==> src/rtl/press_req_if.sv <==
// Request handshake between the button conditioner and the LFU counter stage.
interface press_req_if;
  logic       req_valid;
  logic [2:0] req_idx;
  logic       req_ready;

  modport master (output req_valid, output req_idx, input req_ready);
  modport slave  (input req_valid, input req_idx, output req_ready);
endinterface

==> src/rtl/press_conditioner.sv <==
// Synchronises and debounces five push buttons. Each clean press becomes a pending
// request, and pending requests are handed out one at a time over a valid/ready handshake.
module press_conditioner #(
  parameter int SYNC_STAGES     = 2,
  parameter int DEBOUNCE_CYCLES = 2000000
) (
  input  logic               clk,
  input  logic               rst,
  input  logic               b1,
  input  logic               b2,
  input  logic               b3,
  input  logic               b4,
  input  logic               b5,
  press_req_if.master        req,
  output logic [4:0]         pressed,
  output logic               overrun
);

  localparam int CW = $clog2(DEBOUNCE_CYCLES + 1);
  localparam logic [CW-1:0] CNT_LAST = CW'(DEBOUNCE_CYCLES - 1);

  typedef enum logic {IDLE = 1'b0, OFFER = 1'b1} state_t;

  // Lowest set bit wins, so simultaneous presses are served in ascending channel order.
  function automatic logic [2:0] lowest_idx(input logic [4:0] v);
    logic [2:0] r;
    r = 3'd0;
    for (int i = 4; i >= 0; i--) begin
      if (v[i]) r = 3'(i);
      else      r = r;
    end
    return r;
  endfunction

  logic [4:0]    raw;
  logic [4:0]    sync_q [SYNC_STAGES];
  logic [4:0]    sync;
  logic [4:0]    stable;
  logic [4:0]    stable_nxt;
  logic [CW-1:0] cnt     [5];
  logic [CW-1:0] cnt_nxt [5];
  logic [4:0]    rise;
  logic [4:0]    pending;
  logic [4:0]    pending_nxt;
  logic [4:0]    clear;
  logic          overrun_nxt;
  state_t        state;
  state_t        state_nxt;
  logic          offer_valid;
  logic          offer_valid_nxt;
  logic [2:0]    offer_idx;
  logic [2:0]    offer_idx_nxt;

  assign raw           = {b5, b4, b3, b2, b1};
  assign sync          = sync_q[SYNC_STAGES-1];
  assign pressed       = stable;
  assign req.req_valid = offer_valid;
  assign req.req_idx   = offer_idx;

  // Synchroniser chains: raw buttons are only used after SYNC_STAGES flops.
  always_ff @(posedge clk) begin
    if (rst) begin
      for (int s = 0; s < SYNC_STAGES; s++) sync_q[s] <= 5'b0;
    end else begin
      sync_q[0] <= raw;
      for (int s = 1; s < SYNC_STAGES; s++) sync_q[s] <= sync_q[s-1];
    end
  end

  // Debounce decision per channel: accept a new level only after it persists long enough.
  always_comb begin
    stable_nxt = stable;
    for (int i = 0; i < 5; i++) begin
      cnt_nxt[i] = cnt[i];
      if (sync[i] == stable[i]) begin
        cnt_nxt[i] = {CW{1'b0}};
      end else if (cnt[i] == CNT_LAST) begin
        stable_nxt[i] = sync[i];
        cnt_nxt[i]    = {CW{1'b0}};
      end else begin
        cnt_nxt[i] = cnt[i] + CW'(1);
      end
    end
    rise = stable_nxt & ~stable;
  end

  // FSM next state and offer outputs; IDLE pulls the lowest pending request.
  always_comb begin
    state_nxt       = state;
    offer_valid_nxt = offer_valid;
    offer_idx_nxt   = offer_idx;
    clear           = 5'b0;
    case (state)
      IDLE: begin
        offer_valid_nxt = 1'b0;
        if (pending != 5'b0) begin
          offer_idx_nxt   = lowest_idx(pending);
          clear           = 5'b00001 << offer_idx_nxt;
          offer_valid_nxt = 1'b1;
          state_nxt       = OFFER;
        end else begin
          state_nxt = IDLE;
        end
      end
      OFFER: begin
        offer_valid_nxt = 1'b1;
        if (req.req_ready) begin
          offer_valid_nxt = 1'b0;
          state_nxt       = IDLE;
        end else begin
          state_nxt = OFFER;
        end
      end
      default: begin
        offer_valid_nxt = 1'b0;
        state_nxt       = IDLE;
      end
    endcase
    // A new press beats a same-edge clear; a press onto a still-pending bit is merged.
    pending_nxt = (pending & ~clear) | rise;
    overrun_nxt = |(rise & pending & ~clear);
  end

  // State, debounce, pending and output registers.
  always_ff @(posedge clk) begin
    if (rst) begin
      stable      <= 5'b0;
      for (int i = 0; i < 5; i++) cnt[i] <= {CW{1'b0}};
      pending     <= 5'b0;
      state       <= IDLE;
      offer_valid <= 1'b0;
      offer_idx   <= 3'd0;
      overrun     <= 1'b0;
    end else begin
      stable      <= stable_nxt;
      for (int i = 0; i < 5; i++) cnt[i] <= cnt_nxt[i];
      pending     <= pending_nxt;
      state       <= state_nxt;
      offer_valid <= offer_valid_nxt;
      offer_idx   <= offer_idx_nxt;
      overrun     <= overrun_nxt;
    end
  end

endmodule

==> src/flat_wrapper.sv <==
// flat-port wrapper written by rule: the top's interface ports become plain ports
module press_conditioner_flat 
#(
  parameter int SYNC_STAGES     = 2,
  parameter int DEBOUNCE_CYCLES = 2000000
)
  (clk, rst, b1, b2, b3, b4, b5, pressed, overrun, req_req_valid, req_req_idx, req_req_ready);
  press_req_if req_i ();
  input  logic clk;
  input  logic rst;
  input  logic b1;
  input  logic b2;
  input  logic b3;
  input  logic b4;
  input  logic b5;
  output logic [4:0] pressed;
  output logic overrun;
  output wire logic [$bits(req_i.req_valid)-1:0] req_req_valid;
  output wire logic [$bits(req_i.req_idx)-1:0] req_req_idx;
  input wire logic [$bits(req_i.req_ready)-1:0] req_req_ready;
  assign req_req_valid = req_i.req_valid;
  assign req_req_idx = req_i.req_idx;
  assign req_i.req_ready = req_req_ready;
  press_conditioner #(.SYNC_STAGES(SYNC_STAGES), .DEBOUNCE_CYCLES(DEBOUNCE_CYCLES)) u_core (.clk(clk), .rst(rst), .b1(b1), .b2(b2), .b3(b3), .b4(b4), .b5(b5), .req(req_i), .pressed(pressed), .overrun(overrun));
endmodule
==> config.mk <==
export PLATFORM = asap7
export DESIGN_NAME = press_conditioner_flat
export DESIGN_NICKNAME = d
export VERILOG_FILES = /design/src/rtl/press_req_if.sv /design/src/rtl/press_conditioner.sv /design/src/flat_wrapper.sv
export SDC_FILE = /design/constraint.sdc
export NUM_CORES = 1
export LEC_CHECK = 0
export BUFFER_PORTS_ARGS = -buffer_cell BUFx3_ASAP7_75t_R
export CAP_MARGIN = 20
export CORE_UTILIZATION = 35
export CORNER = BC
export CTS_CLUSTER_SIZE = 40
export DETAILED_ROUTE_END_ITERATION = 16
export GPL_TIMING_DRIVEN = 0
export PLACE_DENSITY = 0.54
export SETUP_SLACK_MARGIN = 10.0
export SLEW_MARGIN = 5
export SYNTH_ARGS = -nofsm -noshare
export SYNTH_HDL_FRONTEND = slang
export SYNTH_SLANG_ARGS = --single-unit
==> constraint.sdc <==
# times in ps, capacitances in fF
create_clock -name clk -period 240 [get_ports clk]
set_input_delay 12 -clock clk [delete_from_list [all_inputs] [get_ports clk]]
set_output_delay 12 -clock clk [all_outputs]
set_load 10 [all_outputs]
==> results of run 1 <==
==> repair_timing <==
action,4_1_cts,5_1_grt
setup endpoints to repair,31,26
resized for setup,4,8
pin swaps,3,6
gates cloned,0,0
hold endpoints to repair,29,0
hold buffers,25,0
setup buffers,9,8
==> metrics by stage <==
stage / cells / utilization (%) / cell area [µm²] / total power [mW]
6_report: 797 / 41.8 / 96.6 / 1.82
5_1_grt: 797 / 41.8 / 96.6 / 1.86
3_3_place_gp: 726 / 37.8 / 87.3 / 0.875
3_5_place_dp: 726 / 37.8 / 87.3 / 0.875
2_1_floorplan: 597 / - / 82.5 / 0.868
4_1_cts: 789 / 41.3 / 95.5 / 1.83
==> worst reg2reg max path, stage by stage (launching register included) <==
cell	delay, ps
DFFHQNx1	40
OR5x1	34
BUFx3	18
OR4x1	35
OR4x1	29
BUFx3	19
XOR2x2	27
AND2x2	14
==> cells by family after synthesis <==
| logic type | count (synthesis) | synth area share (%) |
|---|---|---|
| simple gates | 313 | 35.1 |
| flops | 130 | 45.9 |
| compound gates | 66 | 9.35 |
| buf+inv | 62 | 4.49 |
| xor+xnor | 26 | 5.07 |
==> cells in the mapped netlist <==
library cell	n	share of area (%)
OA22x2	1	0.18
BUFx6f	2	0.35
XOR2x2	19	3.7
BUFx2	12	1.1
AO32x1	1	0.14
OR5x1	13	1.8
AND5x1	4	0.57
AND4x1	9	1.1
AO222x2	1	0.21
OR3x1	38	4.0
OA211x2	16	2.3
NAND2x1	60	6.4
XNOR2x2	6	1.2
AND3x2	1	0.12
AO21x1	2	0.21
DFFHQNx1	130	46
AND2x2	35	3.7
AND3x1	74	7.8
NAND3x1	1	0.19
OA21x2	5	0.62
INVx1	38	2.0
OR4x1	27	3.3
BUFx3	10	1.1
OR2x2	27	2.9
XNOR2x1	1	0.21
OR2x4	1	0.14
AOI21x1	5	0.71
AO33x2	1	0.18
OAI21x1	33	4.7
OAI22x1	1	0.18
OR3x2	3	0.37
NOR2x1	14	1.5
NOR3x1	6	1.2
==> where the power goes <==
part	switching (mW)	internal, mW
registers	0.00282	0.823
clock network	0.318	0.638
logic	0.0162	0.0193
total	0.337	1.48
==> registers in the layout (all words and copies together) (netlist names) <==
name / flops
u_core.pending: 5
u_core.cnt: 105
u_core.req.req_idx: 3
u_core.sync_q: 10
u_core.overrun: 1
u_core.state: 1
u_core.pressed: 5
==> cells in the final DEF (no fill, tap or decap), types with 2 or more instances in the layout <==
master,n
OR5x1,12
AND4x1,8
BUFx3,44
AOI21x1,5
BUFx12,5
INVx1,38
XNOR2x2,6
OR3x1,36
BUFx2,38
OA211x2,16
OA21x2,5
AND2x2,34
NAND2x1,60
OR2x2,27
BUFx10,16
AO21x1,2
NOR2x1,14
NOR3x1,6
OAI21x1,33
BUFx6f,3
OR4x2,2
DFFHQNx2,2
XOR2x2,19
AND3x1,74
AND5x1,3
BUFx4f,4
OR4x1,25
OR3x2,5
DFFHQNx1,128
==> worst min-delay path by stage <==
stage | start | depth (start not counted) | endpoint | slack [ps]
detailed placement | b1 | 2 | u_core.sync_q[0][0] | 26
floorplan | b1 | 1 | u_core.sync_q[0][0] | 14
CTS | rst | 5 | u_core.cnt[0][90] | 1
global route | rst | 5 | u_core.cnt[0][89] | 2
finish | rst | 5 | u_core.cnt[0][90] | 3
global placement | b3 | 2 | u_core.sync_q[0][2] | 26
==> routing by layer <==
| metal | vias up | part of all wire, % | global-route usage, % | routed length, µm |
|---|---|---|---|---|
| M1 | 2229 | - | - | - |
| M2 | 2885 | 45 | 12.3 | 585 |
| M3 | 131 | 49 | 10.9 | 631 |
| M4 | 27 | 4.3 | 2.13 | 56 |
| M5 | 0 | 1.6 | 1.45 | 21 |
| M6 | 0 | 0 | 0 | 0 |
| M7 | - | 0 | 0 | 0 |
==> final cells by class <==
| cell class | instances | area [µm²] | area share (%) |
|---|---|---|---|
| inverters | 38 | 1.66 | 1.72 |
| repair buffers | 59 | 4.80 | 4.97 |
| well taps | 112 | 3.27 | 3.38 |
| clock buffers | 29 | 5.58 | 5.78 |
| flip-flops and latches | 130 | 37.9 | 39.3 |
| plain buffers | 24 | 2.11 | 2.19 |
| multi-input cells | 405 | 41.2 | 42.7 |
==> run summary, run 1 <==
The number of failing setup endpoints in the final timing report came out at 0. The worst-case IR drop observed on VDD is 6570 µV. The arrival time at the worst endpoint came out at 278 ps. The signal on the critical path passes through OR5x1 > BUFx3 > OR4x1 > OR4x1 > BUFx3 > XOR2x2 > AND2x2. The shortest period the worst path allows is 226 ps.

The final worst clock skew is 3.92 ps. The clock latency reported for the late side of the worst-skew pair came out at 62 ps. Setup repair after global routing left no endpoint under its margin. The flow ran to the end, and the final reports show no timing, DRC or antenna violations.

After synthesis, flip-flops and latches occupy 45.9% of the total area. After filler insertion, the fill cell instance count of the layout stands at 1095. The routed design has 1.29 mm of wire. The share of the clock period used by the worst path after layout is 94.2%. Buffers inserted during clock tree synthesis total 17. The final weighted congestion in routability-driven placement came out at 0.535. The buffer depth of the longest clock path is 2.

The number of design rule violations left after detail routing is 0. Measured along the x axis, the die boundary spans 17.4 µm. The worst slew margin relative to its limit came out at 85.2%. The number of buffers and inverters on the critical path is 2. The clock-pin slew reported for the worst setup and hold paths after clock tree synthesis came out at 11 ps. Timing analysis after detailed placement gives a worst setup slack of 2.63 ps. The element type at the critical path end is a register.

The post-synthesis cell area is 82.5 µm². After detailed routing, the number of vias per cell comes to 6.61. When the netlist entered floorplanning its net count stood at 605. The critical path runs through a total of 7 cells. The ratio of total power to cell area came out at 18800 nW/µm². The maximum clock frequency came out at 4.42 GHz. Among all stages on the critical path, the largest delay is contributed by DFFHQNx1. Among cell families on the critical path, the largest total delay comes from simple AND/OR/NAND/NOR gates. The boundary pin count came out at 18. The post-DP HPWL came out at 909 µm. Tracing the worst setup path back leads to its startpoint at u_core.cnt[0][67]. Across every metal layer, demand over resource in global routing totals 5.48%. For the worst flop-to-flop path, the logic depth is 7. The aggregate negative setup slack is 0 ps. In this run the critical register-to-register path is captured at u_core.cnt[0][80].

The count of different cell masters after synthesis is 33. The post-route netlist has 34.6% of its cells at a drive strength greater than 1. The global-route congestion overflow total is 0. The average footprint of a synthesized cell is 0.138 µm².

The floorplan step defined a die boundary enclosing 301 µm². On the final layout, the worst hold slack is 3.38 ps. The number of slew-limit violations in the final report is 0. Data on the critical path is required at its endpoint by 291 ps. The category of the worst setup path launch point is a register.

The total number of vias is 5272. Entering global routing, the biggest net connects 17 pins. The H-tree was split into 4 levels.

TritonCTS built the clock tree. The first-pass GRT wire length came out at 2.20 mm. The length of the first detailed-routing pass in iterations came out at 3. During placement, the flow inserted port buffers numbering 17.

Following the worst setup path forward leads to its endpoint at u_core.cnt[0][80]. The setup check on the worst reg-to-reg path leaves a slack of 14 ps. The area growth from synthesis to layout is 17.1%. The net count of the finished layout is 683.

The number of antenna repair diodes is 0. The synthesized instance count is 597. The effective utilization at floorplan is 35.7%. After detailed routing, the average wire length per cell comes to 1.62 µm. In this run the critical register-to-register path is launched from u_core.cnt[0][67]. The measured slew at the worst slew-check pin came out at 47.3 ps. The count of yosys warnings during synthesis came out at 2. The class of the tightest hold or removal check is in -> reg.

After synthesis the netlist holds a flip-flop and latch count of 130. The largest stage delay on the critical path is 40 ps. Of all nets on the critical path, the largest fanout is 8. The worst setup path is of the reg -> reg kind.

The cell sitting at the root of the clock tree is a BUFx4. The floorplan die height came out at 17.4 µm. The CTS sink count is 130. The iteration-0 DRC count of the detailed router came out at 56. The leakage component of the power is 63.1 nW. The number of max-cap violations is 0. The number of global-route vias before repair came out at 5097. The core footprint came out at 231 µm².

The count of endpoints failing hold in the final timing report came out at 0. The standard-cell row count came out at 56. The setup slack after layout is 13.8 ps.

The number of nets still failing antenna checks after routing came out at 0.
Power figures use the tool's default switching activity.
==> inputs of run 2 (changes only) <==
- PLACE_DENSITY: 0.54 -> 0.56
- clock period: 240 -> 185 ps (I/O delays scaled with it)
==> run 2 against run 1 <==
The flow now finishes with violations (negative setup slack). First-iteration DRC count rose to 2.7 times the previous value. Wire length rose by 13%. Setup slack lost 53 ps. Critical path type unchanged. Sequential power grew 30%. Global-route usage is 0.64 points higher. Clock skew grew 0.78 ps. Highest routed layer unchanged. Clock power up 48%. Final cell count rose by 9.5%. Hold slack improved by 2.5 ps. Clock-buffer cell count rose by 1.
==> run summary, run 2 (synthesized netlist as in run 1, its figures left out) <==
The run finished, with violations left. The checks that failed: negative setup slack. The instance count along the most critical hold path came out at 6 (+1).

The largest net degree at the start of global routing is 17 (unchanged). The number of nets still failing antenna checks after routing came out at 0 (unchanged). Counting flops per register, the top entry is u_core.cnt. TritonCTS built the clock tree. The worst setup path is launched from a register. The total number of H-tree levels came out at 4 (unchanged). The M2 routed wirelength after detailed routing was 607 µm (+3.8%).

The cell sitting at the root of the clock tree is a BUFx4. The arrival time at the worst endpoint came out at 278 ps (about the same). The instance area after placement came out at 87.7 µm² (+0.53%). The number of slew-limit violations in the final report came out at 0 (unchanged). The number of design rule violations left after detail routing is 0 (unchanged). The M3 wirelength from detailed routing is 764 µm (+21%). The buffer depth of the longest clock path came to 2 (unchanged). The leakage component of the power is 80.0 nW (+27%). The routed wirelength normalized by instance count was 1.67 µm (+3.0%). The total of buffers placed on input and output ports was 17 (unchanged). The worst slew margin relative to its limit came out at 82.3% (-2.9 points). The total number of vias came out at 5685 (+7.8%). The peak fanout along the critical path is 8 (unchanged). The final worst clock skew came out at 4.69 ps (+0.776 ps).

The routed length on M4 is 62 µm (+11%). The first-pass GRT wire length is 2.44 mm (+11%). The overall routing resource usage came out at 6.12% (+0.64 points).

The effective utilization at floorplan is 35.7% (unchanged). The final weighted congestion in routability-driven placement came out at 0.530 (-1.0%). The CTS sink count is 130 (unchanged). The maximum vdd drop came out at 13200 µV (+100%). The number of max-cap violations is 0 (unchanged). The clock latency reported for the late side of the worst-skew pair is 63 ps (about the same). The setup slack after layout came to -38.9 ps (-52.7 ps). The post-layout total power is 2.54 mW (+40%). The most numerous cell type found on the critical path is OR4x1.

The measured slew at the worst slew-check pin came out at 56.6 ps (+9.25 ps). The number of global-route vias before repair came to 5453 (+7.0%). The boundary pin count came to 18 (unchanged). The pre-CTS setup slack is -52.9 ps (-55.5 ps). Leaving out fill and tap cells, the most frequent cells in the layout are DFFHQNx1, BUFx3, AND3x1, NAND2x1, BUFx6f. The number of flip-flops under the largest register name is 105 (unchanged).

The number of buffers created by CTS is 17 (unchanged). The number of antenna repair diodes was 0 (unchanged). The iteration-0 DRC count of the detailed router came out at 149 (+170%). The floorplan die height came out at 17.4 µm (unchanged). The worst setup path is captured at a register. Broken down by cell family, the worst path's largest delay share belongs to simple AND/OR/NAND/NOR gates. The clock-pin slew reported for the worst setup and hold paths after clock tree synthesis is 12 ps (about the same). The number of failing setup endpoints in the final timing report is 105 (+105). The global-route congestion overflow total came out at 0 (unchanged). The core footprint came out at 231 µm² (unchanged). The highest layer used for signal routing is M5.

Walking the worst path, the cells encountered are OR5x1 > BUFx3 > OR4x1 > OR4x1 > BUFx6f > XOR2x2 > AND2x2. The shortest period the worst path allows is 224 ps (-2.27 ps). The length of the first detailed-routing pass in iterations came out at 4 (+1).

The largest registers in the layout are u_core.cnt (105), u_core.sync_q (10). The routed wire length is 1.46 mm (+13%). The number of cells on the worst reg-to-reg path was 7 (unchanged). The net count of the finished layout is 756 (+11%). The total die area came to 301 µm² (unchanged). The final design instance area without fill is 107 µm² (+11%).

The slowest cell on the critical path is DFFHQNx1. The min-delay analysis places its worst path in the category in -> reg. Setup repair after global routing could not meet its margin everywhere.

The largest stage delay on the critical path is 45 ps (+5 ps). The post-DP HPWL came to 934 µm (+2.7%). The count of endpoints failing hold in the final timing report came to 0 (unchanged). The maximum clock frequency came to 4.47 GHz (+1.0%).

The share of final-layout standard cells stronger than drive strength 1 was 42.3% (+7.7 points). The share of the clock period used by the worst path after layout came to 121% (+27 points). The standard-cell row count was 56 (unchanged). The critical path in this run is classified as reg -> reg. Relative to the synthesized area, the layout overhead comes to 30.1%.

The number of stages on the worst setup path was 7 (unchanged). The mean number of vias per cell came out at 6.51 (-1.6%). The aggregate negative setup slack came out at -1663 ps (-1663 ps). The overall die width is 17.4 µm (unchanged).

The critical path required time was 240 ps (-52 ps). The number of buffers and inverters on the critical path is 2 (unchanged). The most common cell after layout, fill and taps aside is DFFHQNx1. The ratio of total power to cell area came to 23700 nW/µm² (+26%).
## run 2: final timing paths
check	from	slack, ps	endpoint
max	u_core.cnt[0][63]	-39	u_core.cnt[0][80]
min	b4	6	u_core.sync_q[0][3]
min reg2reg	u_core.sync_q[0][3]	33	u_core.sync_q[0][8]
max reg2reg	u_core.cnt[0][63]	-39	u_core.cnt[0][80]
## run 2: stage by stage
step | util, % | hold slack [ps] | std cells
finish | 46.5 | 5.87 | 873
global route | 46.5 | 3.94 | 873
CTS | 45.8 | 0.440 | 861
detailed placement | 38.0 | 22.4 | 726
global placement | 38.0 | 22.3 | 726
floorplan | - | 11.4 | 597
## run 2: report_power, final
| group | leakage [nW] | internal [mW] | switching, mW |
|---|---|---|---|
| clock | 6.21 | 0.970 | 0.439 |
| sequential | 21.6 | 1.07 | 0.00339 |
| combinational | 52.2 | 0.0358 | 0.0261 |
| total | 80.0 | 2.07 | 0.469 |
## run 2: layout make-up
class	count	area [µm²]
well taps	112	3.27
fillers	1050	124
clock inverters	2	0.146
clock buffers	30	6.39
repair buffers	132	12.6
inverters	38	1.68
flip-flops and latches	130	38.0
plain buffers	24	2.89
multi-input cells	405	42.5
## run 2: worst min-delay path: cells and delay by family
family | cells | cell delay [ps]
buffers and inverters | 5 | 58
and+or+nand+nor | 1 | 12
## run 2: timing repair
item	in CTS	in global routing
pin swaps	52	26
setup buffers	69	15
hold buffers	26	1
gates cloned	8	0
endpoints found under the setup margin	111	112
resized for setup	64	12
hold endpoints to repair	25	1
## run 2: layer usage
| metal | global-route usage, % | up-vias |
|---|---|---|
| M1 | - | 2376 |
| M2 | 13.5 | 3117 |
| M3 | 12.8 | 160 |
| M4 | 1.86 | 32 |
| M5 | 1.60 | 0 |
| M6 | 0 | 0 |
| M7 | 0 | - |
==> inputs of run 3 (changes only) <==
- CAP_MARGIN: 20 -> default
- REMOVE_ABC_BUFFERS: default -> 1
- TNS_END_PERCENT: default -> 30
==> run 3 against run 2 <==
The flow still finishes with violations (negative setup slack). Highest routed layer unchanged. Wire length grew 1.3%. Flip-flop and latch count is the same. Fmax grew 4.9%. Register-to-register slack gained 11 ps. Largest cell class unchanged. Via count grew 0.49%.
==> run summary, run 3 (synthesized netlist as in run 1, its figures left out) <==
The run finished, with violations left. The final reports fail on negative setup slack. The shortest period the worst path allows was 213 ps (-10.6 ps). The measured slew at the worst slew-check pin came out at 135 ps (+78.0 ps).

On the critical path the largest part of the delay comes from simple AND/OR/NAND/NOR gates. The buffer depth of the longest clock path was 2 (unchanged). The standard-cell row count is 56 (unchanged). The class of the most critical setup path is reg -> reg. The peak fanout along the critical path is 7 (-1). The mean number of vias per cell came out at 6.74 (+3.6%). The clock-pin slew reported for the worst setup and hold paths after clock tree synthesis is 12 ps (about the same). The largest net degree at the start of global routing came out at 26 (+9). The number of antenna repair diodes is 0 (unchanged). The global-route congestion overflow total came to 0 (unchanged). The number of cells on the worst reg-to-reg path came to 5 (-2). Ranked by flip-flop count, first place goes to u_core.cnt. The share of final-layout standard cells stronger than drive strength 1 is 41.4% (-0.95 points). The pre-CTS setup slack is -98.8 ps (-46.0 ps). The length of the first detailed-routing pass in iterations is 4 (unchanged). The final weighted congestion in routability-driven placement is 0.516 (-2.6%). The number of design rule violations left after detail routing is 0 (unchanged). The post-DP HPWL came out at 874 µm (-6.5%). The largest registers in the layout are u_core.cnt (105), u_core.sync_q (10).

The maximum clock frequency came to 4.69 GHz (+4.9%). The overall die width came to 17.4 µm (unchanged). The worst slew margin relative to its limit is 58.0% (-24 points).

The effective utilization at floorplan came out at 35.7% (unchanged). The iteration-0 DRC count of the detailed router came out at 116 (-22%). The setup slack after layout is -28.3 ps (+10.6 ps). The share of the clock period used by the worst path after layout is 115% (-5.7 points). The total number of H-tree levels came out at 4 (unchanged). The routed wirelength normalized by instance count is 1.75 µm (+4.4%). The number of flip-flops under the largest register name is 105 (unchanged).

The number of buffers created by CTS came out at 17 (unchanged). The number of slew-limit violations in the final report came out at 0 (unchanged). The first-pass GRT wire length is 2.44 mm (about the same). The clock latency reported for the late side of the worst-skew pair came to 63 ps (about the same).

The number of max-cap violations came out at 0 (unchanged). The post-route non-filler standard cell count is 847 (-3.0%). The total die area came out at 301 µm² (unchanged).

The largest stage delay on the critical path came to 46 ps (about the same). The number of failing setup endpoints in the final timing report was 104 (-0.95%). The slowest stage of the critical path is the OR5x2 cell.

The routed wire length is 1.48 mm (+1.3%). The net count of the finished layout is 730 (-3.4%). The arrival time at the worst endpoint is 266 ps (-13 ps). The ratio of total power to cell area came out at 24400 nW/µm² (+3.2%).

The top cell types in the final layout, fill and taps aside, are DFFHQNx1, BUFx3, AND3x1, NAND2x1, INVx1. The number of global-route vias before repair is 5416 (-0.68%). Setup repair after global routing could not meet its margin everywhere.

TritonCTS built the clock tree. The total number of vias is 5713 (+0.49%). The core footprint is 231 µm² (unchanged). The leakage component of the power is 73.6 nW (-8.1%). The total of buffers placed on input and output ports came out at 17 (unchanged). The maximum vdd drop came to 9060 µV (-32%). The count of endpoints failing hold in the final timing report came out at 0 (unchanged). The boundary pin count came out at 18 (unchanged). The number of placed instances, taps included came to 702 (-3.3%). The relative area change from synthesis to final layout came out at 26.2%. The floorplan die height came out at 17.4 µm (unchanged). The instance count along the most critical hold path came out at 6 (unchanged). The clock tree root driver cell is BUFx4. The final worst clock skew is 4.44 ps (-0.249 ps). The critical path goes through OR5x2 > OR4x2 > OR4x1 > XNOR2x2 > AND2x2.

The worst setup path is captured at a register. The overall routing resource usage is 6.08% (-0.034 points). The library cell used most frequently in the layout, excluding fill and tap cells, is DFFHQNx1. The share of the core filled with cells in the final layout was 45.0% (-1.4 points).

The number of stages on the worst setup path was 5 (-2). STA classifies the critical path startpoint as a register. The critical path required time is 237 ps (-2 ps).

The aggregate negative setup slack is -1201 ps (+462 ps). The number of buffers and inverters on the critical path came out at 0 (-2). The number of nets still failing antenna checks after routing is 0 (unchanged). The class of the tightest hold or removal check is in -> reg. The CTS sink count came out at 130 (unchanged).
-- run 3: repair_timing --
action                                  in CTS  in global routing
hold buffers                                26                  0
endpoints found under the setup margin     112                111
gates cloned                                 7                  3
pin swaps                                   63                 37
setup buffers                               60                 17
gates resized for setup                     41                  6
hold endpoints to repair                    40                  0
-- run 3: worst reg2reg max path, stage delays in order, from the launching register on --
cell and delay (ps):
DFFHQNx1 41, OR5x2 46, OR4x2 42, OR4x1 37, XNOR2x2 24, AND2x2 14
-- run 3: where the power goes --
group / internal [mW] / switching, mW / leakage (nW)
Clock: 0.980 / 0.438 / 6.26
Combinational: 0.0279 / 0.0274 / 45.7
Sequential: 1.07 / 0.00320 / 21.6
Total: 2.07 / 0.469 / 73.6
-- run 3: worst paths after layout --
path | startpoint | to | slack (ps)
worst min-delay path | b1 | u_core.sync_q[0][0] | 6
worst min register to register | u_core.sync_q[0][1] | u_core.sync_q[0][6] | 31
worst max-delay path | u_core.cnt[0][87] | u_core.cnt[0][100] | -28
worst max register to register | u_core.cnt[0][87] | u_core.cnt[0][100] | -28
-- run 3: area by class of cell --
cell class	instances	area, µm²
clock inverters	2	0.146
flip-flops and latches	130	38.0
well taps	112	3.27
multi-input cells	415	44.0
clock buffers	30	6.42
fillers	1082	127
repair buffers	120	10.6
inverters	38	1.68
-- run 3: metal layers --
layer,track usage [%],wire (µm)
M2,13.8,611
M3,12.4,769
M4,1.98,75
M5,1.52,22
M6,0,0
M7,0,0
-- run 3: metrics by stage --
stage               hold slack, ps  instance area (µm²)  power, mW
floorplan                     4.46                 80.5       1.12
global placement              22.3                 85.2       1.13
detailed placement            22.6                 85.2       1.13
CTS                           2.23                  102       2.56
global route                  4.26                  104       2.59
finish                        5.52                  104       2.54
